**config.mk**
```make
export PLATFORM = ihp-sg13g2
export DESIGN_NAME = scan_test_controller
export DESIGN_NICKNAME = d
export VERILOG_FILES = /design/src/rtl/scan_pkg.sv /design/src/rtl/scan_shift_counter.sv /design/src/rtl/scan_test_controller.sv
export SDC_FILE = /design/constraint.sdc
export NUM_CORES = 1
export LEC_CHECK = 0
export BUFFER_PORTS_ARGS = -buffer_cell sg13g2_buf_1
export CAP_MARGIN = 20
export CELL_PAD_IN_SITES_DETAIL_PLACEMENT = 1
export CELL_PAD_IN_SITES_GLOBAL_PLACEMENT = 2
export CORE_MARGIN = 20
export CORE_UTILIZATION = 35
export CTS_CLUSTER_DIAMETER = 200
export DETAILED_ROUTE_END_ITERATION = 10
export PLACE_DENSITY_LB_ADDON = 0.1
export SETUP_SLACK_MARGIN = 0.5
export SYNTH_ARGS = -nofsm -noshare
export SYNTH_HDL_FRONTEND = slang
export SYNTH_HIERARCHICAL = 1
export SYNTH_SLANG_ARGS = --single-unit
```
**constraint.sdc**
```tcl
create_clock -name clk -period 3 [get_ports clk]
set_input_delay 0.3 -clock clk [delete_from_list [all_inputs] [get_ports clk]]
set_output_delay 0.3 -clock clk [all_outputs]
set_load 0.05 [all_outputs]
```
**src/rtl/scan_pkg.sv**
```systemverilog
// Shared types and constants for the scan test controller and its shift-phase counter.
package scan_pkg;

    typedef enum logic [2:0] {
        IDLE,
        LOAD,
        CAPTURE,
        UNLOAD,
        DONE
    } state_t;

    localparam int CHAIN_LEN_DEFAULT = 2;
    localparam int FAULT_CNT_W       = 8;

endpackage

```
**src/rtl/scan_shift_counter.sv**
```systemverilog
// Down-counter timing the LOAD and UNLOAD shift phases; holds at zero instead of wrapping.
module scan_shift_counter #(
    parameter int W = 2
) (
    input  logic         clk,
    input  logic         rst_n,
    input  logic         load,
    input  logic [W-1:0] load_value,
    input  logic         dec,
    output logic         zero
);

    logic [W-1:0] count;

    always_ff @(posedge clk or negedge rst_n) begin
        if (!rst_n) begin
            count <= '0;
        end else if (load) begin
            count <= load_value;
        end else if (dec && (count != '0)) begin
            count <= count - 1'b1;
        end
    end

    assign zero = (count == '0);

endmodule

```
**src/rtl/scan_test_controller.sv**
```systemverilog
// Applies one scan pattern per start: shift in, one functional capture, shift out, compare
// against the fault-free response and keep a saturating count of failing patterns.
module scan_test_controller
    import scan_pkg::*;
#(
    parameter int CHAIN_LEN = CHAIN_LEN_DEFAULT
) (
    input  logic                   clk,
    input  logic                   rst_n,
    input  logic                   start,
    input  logic [CHAIN_LEN-1:0]   pattern,
    input  logic [CHAIN_LEN-1:0]   expected,
    input  logic                   clear_count,
    input  logic                   scan_out,
    output logic                   scan_enable,
    output logic                   scan_in,
    output logic                   busy,
    output logic                   done,
    output logic [CHAIN_LEN-1:0]   response,
    output logic                   pass,
    output logic [FAULT_CNT_W-1:0] fault_count
);

    localparam int CNT_W = $clog2(CHAIN_LEN + 1);

    state_t               state;
    logic [CHAIN_LEN-1:0] pat_sr;
    logic [CHAIN_LEN-1:0] exp_lat;
    logic [CHAIN_LEN-1:0] resp_next;
    logic                 cnt_load;
    logic                 cnt_dec;
    logic                 cnt_zero;

    always_comb begin
        cnt_load  = ((state == IDLE) && start) || (state == CAPTURE);
        cnt_dec   = ((state == LOAD) || (state == UNLOAD)) && !cnt_zero;
        // First bit unloaded is the last chain flop, so it ends up in the MSB after all shifts.
        resp_next    = response << 1;
        resp_next[0] = scan_out;
    end

    scan_shift_counter #(
        .W(CNT_W)
    ) u_shift_counter (
        .clk        (clk),
        .rst_n      (rst_n),
        .load       (cnt_load),
        .load_value (CNT_W'(CHAIN_LEN - 1)),
        .dec        (cnt_dec),
        .zero       (cnt_zero)
    );

    always_ff @(posedge clk or negedge rst_n) begin
        if (!rst_n) begin
            state       <= IDLE;
            pat_sr      <= '0;
            exp_lat     <= '0;
            scan_enable <= 1'b0;
            scan_in     <= 1'b0;
            busy        <= 1'b0;
            done        <= 1'b0;
            pass        <= 1'b0;
            response    <= '0;
            fault_count <= '0;
        end else begin
            // A clear on the same edge as a failing result takes priority over the increment.
            if (clear_count) begin
                fault_count <= '0;
            end else if ((state == UNLOAD) && cnt_zero && (resp_next != exp_lat) &&
                         (fault_count != '1)) begin
                fault_count <= fault_count + 1'b1;
            end

            case (state)
                IDLE: begin
                    if (start) begin
                        state       <= LOAD;
                        pat_sr      <= pattern << 1;
                        exp_lat     <= expected;
                        scan_enable <= 1'b1;
                        scan_in     <= pattern[CHAIN_LEN-1];
                        busy        <= 1'b1;
                    end
                end
                LOAD: begin
                    if (cnt_zero) begin
                        state       <= CAPTURE;
                        scan_enable <= 1'b0;
                        scan_in     <= 1'b0;
                    end else begin
                        scan_in <= pat_sr[CHAIN_LEN-1];
                        pat_sr  <= pat_sr << 1;
                    end
                end
                CAPTURE: begin
                    state       <= UNLOAD;
                    scan_enable <= 1'b1;
                end
                UNLOAD: begin
                    response <= resp_next;
                    if (cnt_zero) begin
                        state       <= DONE;
                        scan_enable <= 1'b0;
                        done        <= 1'b1;
                        pass        <= (resp_next == exp_lat);
                    end
                end
                DONE: begin
                    state <= IDLE;
                    done  <= 1'b0;
                    busy  <= 1'b0;
                end
                default: begin
                    state <= IDLE;
                end
            endcase
        end
    end

endmodule

```
==> flow_summary.ini, run 1 <==
[floorplanning]
nWellTaps = 0
rows = 19
coreArea_sq_um = 5550
die_h_um = 118
die_w_um = 118
start_util = 0.380
die-area_sq_um = 13800
io_pins = 24

[routing]
dr.first_iter.drc_count = 49
via_per_inst = 6.01
drt_first_pass_iters = 4
routed-wl-metal4_um = 39
antenna_left = 0
wl_metal3_um = 1630
wl_metal2_um = 2200
drc = 0
drt-total-wl_um = 3870
wl_per_cell_um = 26.1
vias = 889

[run_status]
outcome = complete, no violations

[critical_path]
crit_path_start_kind = register
cp.arrival_ns = 1.33
cpLargestDelayFamily = simple AND/OR/NAND/NOR gates
cp_num_buf_inv = 1
cp-startpoint = u_shift_counter/count[0]
critical_path_depth = 5
cp_slowest_stage_delay_ns = 0.21
worstPathRequired_ns = 3.08
path_max_fanout = 6
r2r_slack_ns = 1.76
end_kind = register
crit_chain = nor2_1 -> inv_1 -> or2_1 -> nor4_1 -> mux2_1
crit_type = register to register
rr_worst_depth = 5
r2r_end = fault_count[3]
crit_end = fault_count[3]
crit_slowest_cell = nor2_1
timing.rr.start = u_shift_counter/count[0]

[finish]
nFillCells = 386
fin_cells = 148
drive_gt1_frac = 0.0743
final_cell_area_sq_um = 2350
nNetsFinal = 158
syn_to_final_growth_pct = 11.2
multi_input_area_sq_um = 873
fin_util = 0.423
regArea_sq_um = 1130
diodes = 0

[sta]
fin_crit_sh = 0.415
max_clock_freq_ghz = 0.804
fin_tns_setup_ns = 0
worst_pin_slew_ns = 0.278
finalCriticalPeriod_ns = 1.24
final_hold_viol_count = 0
slew_headroom = 0.889
fanout_violations = 0
drv_slew = 0
clock_skew_ns = 0.00462
setup_violations = 0
rsz0062_at_grt = false

[placed_design]
hpwlAfterDp_um = 3030
dpl_cell_area_sq_um = 2270
place_congestion = 0.480
portBuffers = 23
place_inst = 142

[clocking]
path_clk_slew_ns = 0.05
cts_hold_buf = 0
cts_max_path_buffers = 2
cts_tree = built
clk_latency_ns = 0.20
cts.sinks = 23
cts_setup_buffers = 0
htreeDepth = 2
ctsResizeCount = 0
root_buffer = buf_4
numCtsBuffers = 5

[synth]
synthTopCellsByArea = dfrbpq_1, mux2_1, a21oi_1, nor2_1, o21ai_1
yosysMostFrequentCell = dfrbpq_1
ys_top_cells_by_count = dfrbpq_1, nor2_1, mux2_1, a21oi_1, inv_1
ys_seq_area_frac = 0.534
synth_cells = 117
synthesis.area_sq_um = 2110
synth_largest_area_cell = dfrbpq_1
synth_top_area_share = 0.534
synth.avg_cell_area_sq_um = 18.0
ys_types = 30
syn_nets = 126
ys_ff_latch = 23
ys_warn_count = 4
synth_ff_type = dfrbpq_1

[global_route]
groute.usage.overall = 0.0421
grt_start_max_net_pins = 9
grt_pass1_vias = 949
grt_overflow = 0
grt_pass1_wl_um = 6300
antenna_found_initial = 0

[job]
drv_cap = 0

[min_path]
whs_path_depth = 3
hp-start = pattern[0]
hp-class = input pin to register

[power_and_ir_drop]
p_total_mw = 1.04
irDropWorstVdd_mv = 2.44
pwr_density_cell_nw_per_um2 = 443
p_leak_nw = 198
==> worst min path at each step <==
stage | slack [ns] | end
2_1_floorplan | 0.26 | pat_sr[1]
3_3_place_gp | 0.28 | busy
3_5_place_dp | 0.29 | pat_sr[1]
4_1_cts | 0.28 | pat_sr[1]
5_1_grt | 0.28 | pat_sr[1]
6_report | 0.29 | pat_sr[1]
==> final cells by class <==
class / instances / area share
Sequential cell: 23 / 0.480
Multi-Input combinational cell: 80 / 0.372
Timing Repair Buffer: 28 / 0.0866
Clock buffer: 5 / 0.0309
Inverter: 9 / 0.0217
Tie cell: 2 / 0.00619
Clock inverter: 1 / 0.00232
==> where the power goes <==
group / switching, mW / internal, mW
sequential: 0.0458 / 0.538
clock: 0.0678 / 0.0625
combinational: 0.207 / 0.118
==> registers in the layout, indices dropped and copies added, names as in the netlist <==
name and flops:
fault_count 8, done 1, pat_sr 1, response 2, busy 1, pass 1, u_shift_counter/count 2, exp_lat 2
scan_enable 1, state 3, scan_in 1
==> cell usage in the layout, fill, tap and decap left out, types with 2 or more instances in the layout <==
cell type  instances
nand3_1            5
nand4_1            3
or2_1              2
mux2_2             2
o21ai_1            7
a22oi_1            3
a21oi_1            8
nor2_1            10
inv_1              9
nand2_1            6
nor3_1             2
nand3b_1           3
buf_4              5
nor2b_1            6
dfrbpq_1          23
buf_1             28
nor4_1             2
mux2_1             9
and2_1             2
xnor2_1            2
nand2b_1           3
==> metal layers <==
| metal | part of all wire | GRT usage | up-vias |
|---|---|---|---|
| Metal1 | - | - | 482 |
| Metal2 | 0.57 | 0.113 | 401 |
| Metal3 | 0.42 | 0.0619 | 6 |
| Metal4 | 0.010 | 0 | 0 |
| Metal5 | 0 | 0 | - |
==> logic make-up after synthesis <==
logic type             after synthesis  share of synthesized area
buffers and inverters               12                     0.0456
other                                2                    0.00688
AO/OA/AOI/OAI                       18                     0.0799
XOR/XNOR                             3                     0.0206
AND/OR/NAND/NOR                     48                      0.217
multiplexers                        11                     0.0963
flip-flops                          23                      0.534
==> tightest hold or removal path, stage by stage <==
cell and delay (ns):
buf_1 0.05, o21ai_1 0.04, o21ai_1 0.05
==> through the flow <==
stage | worst slack (ns) | hold WS, ns
after global placement | 1.79 | 0.278
final | 1.76 | 0.285
after global routing | 1.65 | 0.284
after detailed placement | 1.75 | 0.285
after floorplan | 1.87 | 0.264
after CTS | 1.74 | 0.280
Power figures use the tool's default switching activity.
==> run 2: changes to the inputs <==
--- a/config.mk
+++ b/config.mk
@@ -10,7 +10,7 @@
 export CELL_PAD_IN_SITES_DETAIL_PLACEMENT = 1
 export CELL_PAD_IN_SITES_GLOBAL_PLACEMENT = 2
 export CORE_MARGIN = 20
-export CORE_UTILIZATION = 35
+export CORE_UTILIZATION = 33
 export CTS_CLUSTER_DIAMETER = 200
 export DETAILED_ROUTE_END_ITERATION = 10
 export PLACE_DENSITY_LB_ADDON = 0.1
==> constraint.sdc (replaced) <==
create_clock -name clk -period 1 [get_ports clk]
set_input_delay 0.1 -clock clk [delete_from_list [all_inputs] [get_ports clk]]
set_output_delay 0.1 -clock clk [all_outputs]
set_load 0.05 [all_outputs]
==> flow_summary.ini, run 2 (synthesized netlist as in run 1, its figures left out) <==
[run_status]
outcome = finished with violations
violations = setup timing

[sta]
whs_ns = 0.0873
clock_skew_ns = 0.00591
fanout_violations = 0
slew_headroom = 0.920
final_hold_viol_count = 0
setup_violations = 1
finalWorstSetupSlack_ns = -0.00408
finalCriticalPeriod_ns = 1.00
worst_pin_slew_ns = 0.200
fin_crit_sh = 1.00
drv_slew = 0
rsz0062_at_grt = true
max_clock_freq_ghz = 0.996

[clocking]
cts_tree = built
cts_hold_buf = 0
clk_latency_ns = 0.19
root_buffer = buf_4
cts.sinks = 23
htreeDepth = 2
path_clk_slew_ns = 0.05
numCtsBuffers = 5
cts_max_path_buffers = 2

[finish]
nFillCells = 381
nNetsFinal = 200
fin_util = 0.566
diodes = 0
mostFrequentLayoutCells = buf_1, buf_8, dfrbpq_2
syn_to_final_growth_pct = 61.5
drive_gt1_frac = 0.453
top_regs = fault_count x8, state x3
largest-register = fault_count
largest_reg_flops = 8
final_common_cell = buf_1
final_cell_area_sq_um = 3410

[power_and_ir_drop]
p_sw_frac = 0.295
pwr_density_cell_nw_per_um2 = 1180
pwr-share-clk = 0.105
pwr-share-comb = 0.453
irDropWorstVdd_mv = 7.40
pwr-share-seq = 0.442
p_leak_nw = 182
internal-power_mw = 2.84
p_total_mw = 4.03
p_switching_mw = 1.19

[min_path]
hp-start = pattern[0]
hp-class = input pin to register
whs_endpoint = pat_sr[1]
whs_path_depth = 3

[global_route]
grt_pass1_vias = 1114
groute.usage.overall = 0.0460
grt_pass1_wl_um = 7140
grt_overflow = 0
grt_start_max_net_pins = 9
antenna_found_initial = 0

[critical_path]
critical_path_depth = 7
r2r_slack_ns = -0.004
r2r_end = fault_count[4]
cpLargestDelayFamily = simple AND/OR/NAND/NOR gates
crit_type = register to register
worstPathRequired_ns = 1.07
crit_path_start_kind = register
end_kind = register
cp_slowest_stage_delay_ns = 0.19
crit_chain = nand3b_1 -> buf_2 -> nor3_2 -> buf_1 -> buf_2 -> a21oi_2 -> nor3_2
path_max_fanout = 5
cp_num_buf_inv = 3
cp.arrival_ns = 1.08
crit_slowest_cell = dfrbpq_2
timing.rr.start = state[2]
rr_worst_depth = 7

[floorplanning]
die-area_sq_um = 14400
die_w_um = 120
die_h_um = 120
io_pins = 24
rows = 20
start_util = 0.350
coreArea_sq_um = 6020
nWellTaps = 0

[placed_design]
dp_slack_ns = -0.00165
dpl_cell_area_sq_um = 2430
place_congestion = 0.481
portBuffers = 23
hpwlAfterDp_um = 3240

[routing]
antenna_left = 0
wl_metal3_um = 2050
routed-wl-metal4_um = 16
drt-total-wl_um = 4900
via_per_inst = 5.32
drc = 0
vias = 1022
drt_first_pass_iters = 4
wl_per_cell_um = 25.5
dr.first_iter.drc_count = 18
wl_metal2_um = 2840

[job]
drv_cap = 0
## run 2: changes by cell type in the layout (fill, tap and decap cells not counted), moves of 3 or more
cell,delta
dfrbpq_1,-18
nor2_1,-4
nor2_2,+4
dfrbpq_2,+18
buf_8,+20
buf_2,+13
buf_16,+7
a21oi_1,-3
a21oi_2,+3
## run 2: final cells by class
type	count	area [sq um]	area share
inverters	9	54.4	0.0160
tie cells	2	14.5	0.00426
multi-input cells	80	947	0.278
repair buffers	70	1140	0.334
clock inverters	1	5.44	0.00160
clock buffers	7	87.1	0.0256
flip-flops and latches	23	1160	0.340
## run 2: worst max-delay path by stage
stage,start,to,slack (ns)
6_report,state[2],fault_count[4],-0.004
5_1_grt,state[1],fault_count[5],-0.07
4_1_cts,state[2],fault_count[5],0.01
3_5_place_dp,state[2],fault_count[5],-0.002
3_3_place_gp,fault_count[3],fault_count[5],0.006
2_1_floorplan,state[1],fault_count[1],-0.11
## run 2: metal layers
metal	GRT usage	share of wire	vias to the layer above
Metal1	-	-	567
Metal2	0.116	0.58	453
Metal3	0.0731	0.42	2
Metal4	0	0.0033	0
Metal5	0	0	-
## run 2: timing repair
| action | in CTS | in global routing |
|---|---|---|
| pin swaps | 9 | 14 |
| setup buffers | 13 | 14 |
| gates resized for setup | 78 | 36 |
| endpoints found under the setup margin | 46 | 38 |
## run 2: power groups by stage
stage | registers [mW] | logic (mW) | clock network, mW
after global routing | 1.80 | 1.96 | 0.467
final | 1.78 | 1.83 | 0.422
after CTS | 1.78 | 1.47 | 0.436
after floorplan | 1.96 | 0.627 | 0
after global placement | 1.75 | 1.10 | 0
after detailed placement | 1.75 | 1.12 | 0
## run 2: stage by stage
stage	setup TNS (ns)	cells
after floorplan	-0.268	117
after global placement	0	157
after detailed placement	-0.00165	157
after CTS	0	178
after global routing	-0.388	192
final	-0.00408	192
## run 2: worst reg2reg max path: stages (launching register included)
cell and delay (ns):
dfrbpq_2 0.19, nand3b_1 0.12, buf_2 0.11, nor3_2 0.17, buf_1 0.11, buf_2 0.07
a21oi_2 0.06, nor3_2 0.06
==> run 3: changes to the inputs <==
--- a/config.mk
+++ b/config.mk
@@ -9,6 +9,7 @@
 export CAP_MARGIN = 20
 export CELL_PAD_IN_SITES_DETAIL_PLACEMENT = 1
 export CELL_PAD_IN_SITES_GLOBAL_PLACEMENT = 2
+export CORE_ASPECT_RATIO = 1.5
 export CORE_MARGIN = 20
 export CORE_UTILIZATION = 33
 export CTS_CLUSTER_DIAMETER = 200
==> flow_summary.ini, run 3 (synthesized netlist as in run 1, its figures left out) <==
[floorplanning]
die-area_sq_um = 14500
start_util = 0.345
die_w_um = 105
nWellTaps = 0
coreArea_sq_um = 6120
rows = 25
die_h_um = 138
io_pins = 24

[clocking]
cts_tree = built
path_clk_slew_ns = 0.05
root_buffer = buf_4
cts.sinks = 23
htreeDepth = 2
cts_max_path_buffers = 2
clk_latency_ns = 0.19
numCtsBuffers = 5

[job]
drv_cap = 0

[global_route]
grt_overflow = 0
antenna_found_initial = 0
grt_pass1_vias = 1078
grt_pass1_wl_um = 7270
grt_start_max_net_pins = 9
groute.usage.overall = 0.0463

[placed_design]
portBuffers = 23
place_congestion = 0.493
hpwlAfterDp_um = 3430
dp_slack_ns = 0.00299
place_inst = 156

[finish]
diodes = 0
drive_gt1_frac = 0.460
final_common_cell = buf_1
nNetsFinal = 195
syn_to_final_growth_pct = 51.8
fin_cells = 187
nFillCells = 401
mostFrequentLayoutCells = buf_1, buf_8, dfrbpq_2
largest_reg_flops = 8
largest-register = fault_count
fin_util = 0.523
top_regs = fault_count x8, state x3

[critical_path]
cp.arrival_ns = 1.06
path_max_fanout = 4
worstPathRequired_ns = 1.08
crit_type = register to register
end_kind = register
crit_slowest_cell = dfrbpq_2
crit_chain = nand3b_1 -> or2_2 -> nor4_2 -> mux2_1
crit_path_start_kind = register
r2r_slack_ns = 0.02
cp_slowest_stage_delay_ns = 0.19

[sta]
max_clock_freq_ghz = 1.02
finalWorstSetupSlack_ns = 0.0204
rsz0062_at_grt = true
slew_headroom = 0.924
fin_crit_sh = 0.980
finalCriticalPeriod_ns = 0.980
clock_skew_ns = 0.00557
final_hold_viol_count = 0
fin_tns_setup_ns = 0
worst_pin_slew_ns = 0.190
drv_slew = 0
setup_violations = 0
fanout_violations = 0

[power_and_ir_drop]
pwr_density_cell_nw_per_um2 = 1200
p_leak_nw = 195
irDropWorstVdd_mv = 9.31
p_total_mw = 3.86

[routing]
wl_metal3_um = 1660
via_per_inst = 5.48
drt_first_pass_iters = 4
routed-wl-metal4_um = 71
drc = 0
vias = 1024
dr.first_iter.drc_count = 34
wl_metal2_um = 2960
wl_per_cell_um = 25.1
drt-total-wl_um = 4690
antenna_left = 0

[min_path]
hp-class = input pin to register

[run_status]
outcome = complete, no violations
[run 3: stage by stage]
stage          instance area (sq um)  hold WS [ns]
3_3_place_gp                    2440         0.270
4_1_cts                         3020        0.0788
2_1_floorplan                   2160         0.197
6_report                        3200        0.0902
5_1_grt                         3200        0.0756
3_5_place_dp                    2440         0.281
[run 3: critical path: cells and delay by family, from the launching register on]
family / cells / cell delay, ns
multiplexers: 1 / 0.19
AND/OR/NAND/NOR: 3 / 0.49
flip-flops: 1 / 0.19
[run 3: path summary, 6_finish.rpt]
kind | startpoint | end | depth (start not counted)
max | state[2] | fault_count[1] | 4
min | pattern[0] | pat_sr[1] | 3
max reg2reg | state[2] | fault_count[1] | 4
min reg2reg | pat_sr[1] | pat_sr[1] | 2
max in group asynchronous | rst_n | fault_count[6] | 3
min in group asynchronous | rst_n | busy | 1
[run 3: area by class of cell]
class | count | area [sq um] | share of cell area
clock inverter | 1 | 5.44 | 0.00170
clock buffer | 7 | 87.1 | 0.0272
multi-input combinational | 80 | 947 | 0.296
inverter | 9 | 58.1 | 0.0181
tie | 2 | 14.5 | 0.00453
timing repair buffer | 65 | 933 | 0.291
sequential | 23 | 1160 | 0.362
[run 3: timing repair]
| action | 4_1_cts | 5_1_grt |
|---|---|---|
| hold buffers | 0 | 0 |
| setup buffers | 14 | 9 |
| cloned | 0 | 0 |
| pin swaps | 17 | 11 |
| resized for setup | 80 | 17 |
| endpoints found under the hold margin | 0 | 0 |
| endpoints found under the setup margin | 38 | 38 |
[run 3: power by group]
part	switching [mW]	internal (mW)	total [mW]
combinational	0.804	0.859	1.66
sequential	0.127	1.65	1.78
clock	0.211	0.210	0.421
[run 3: per-layer routing]
metal,global-route usage,vias to the layer above,share of wire
Metal1,-,562,-
Metal2,0.135,452,0.63
Metal3,0.0592,10,0.35
Metal4,0,0,0.015
Metal5,0,-,0
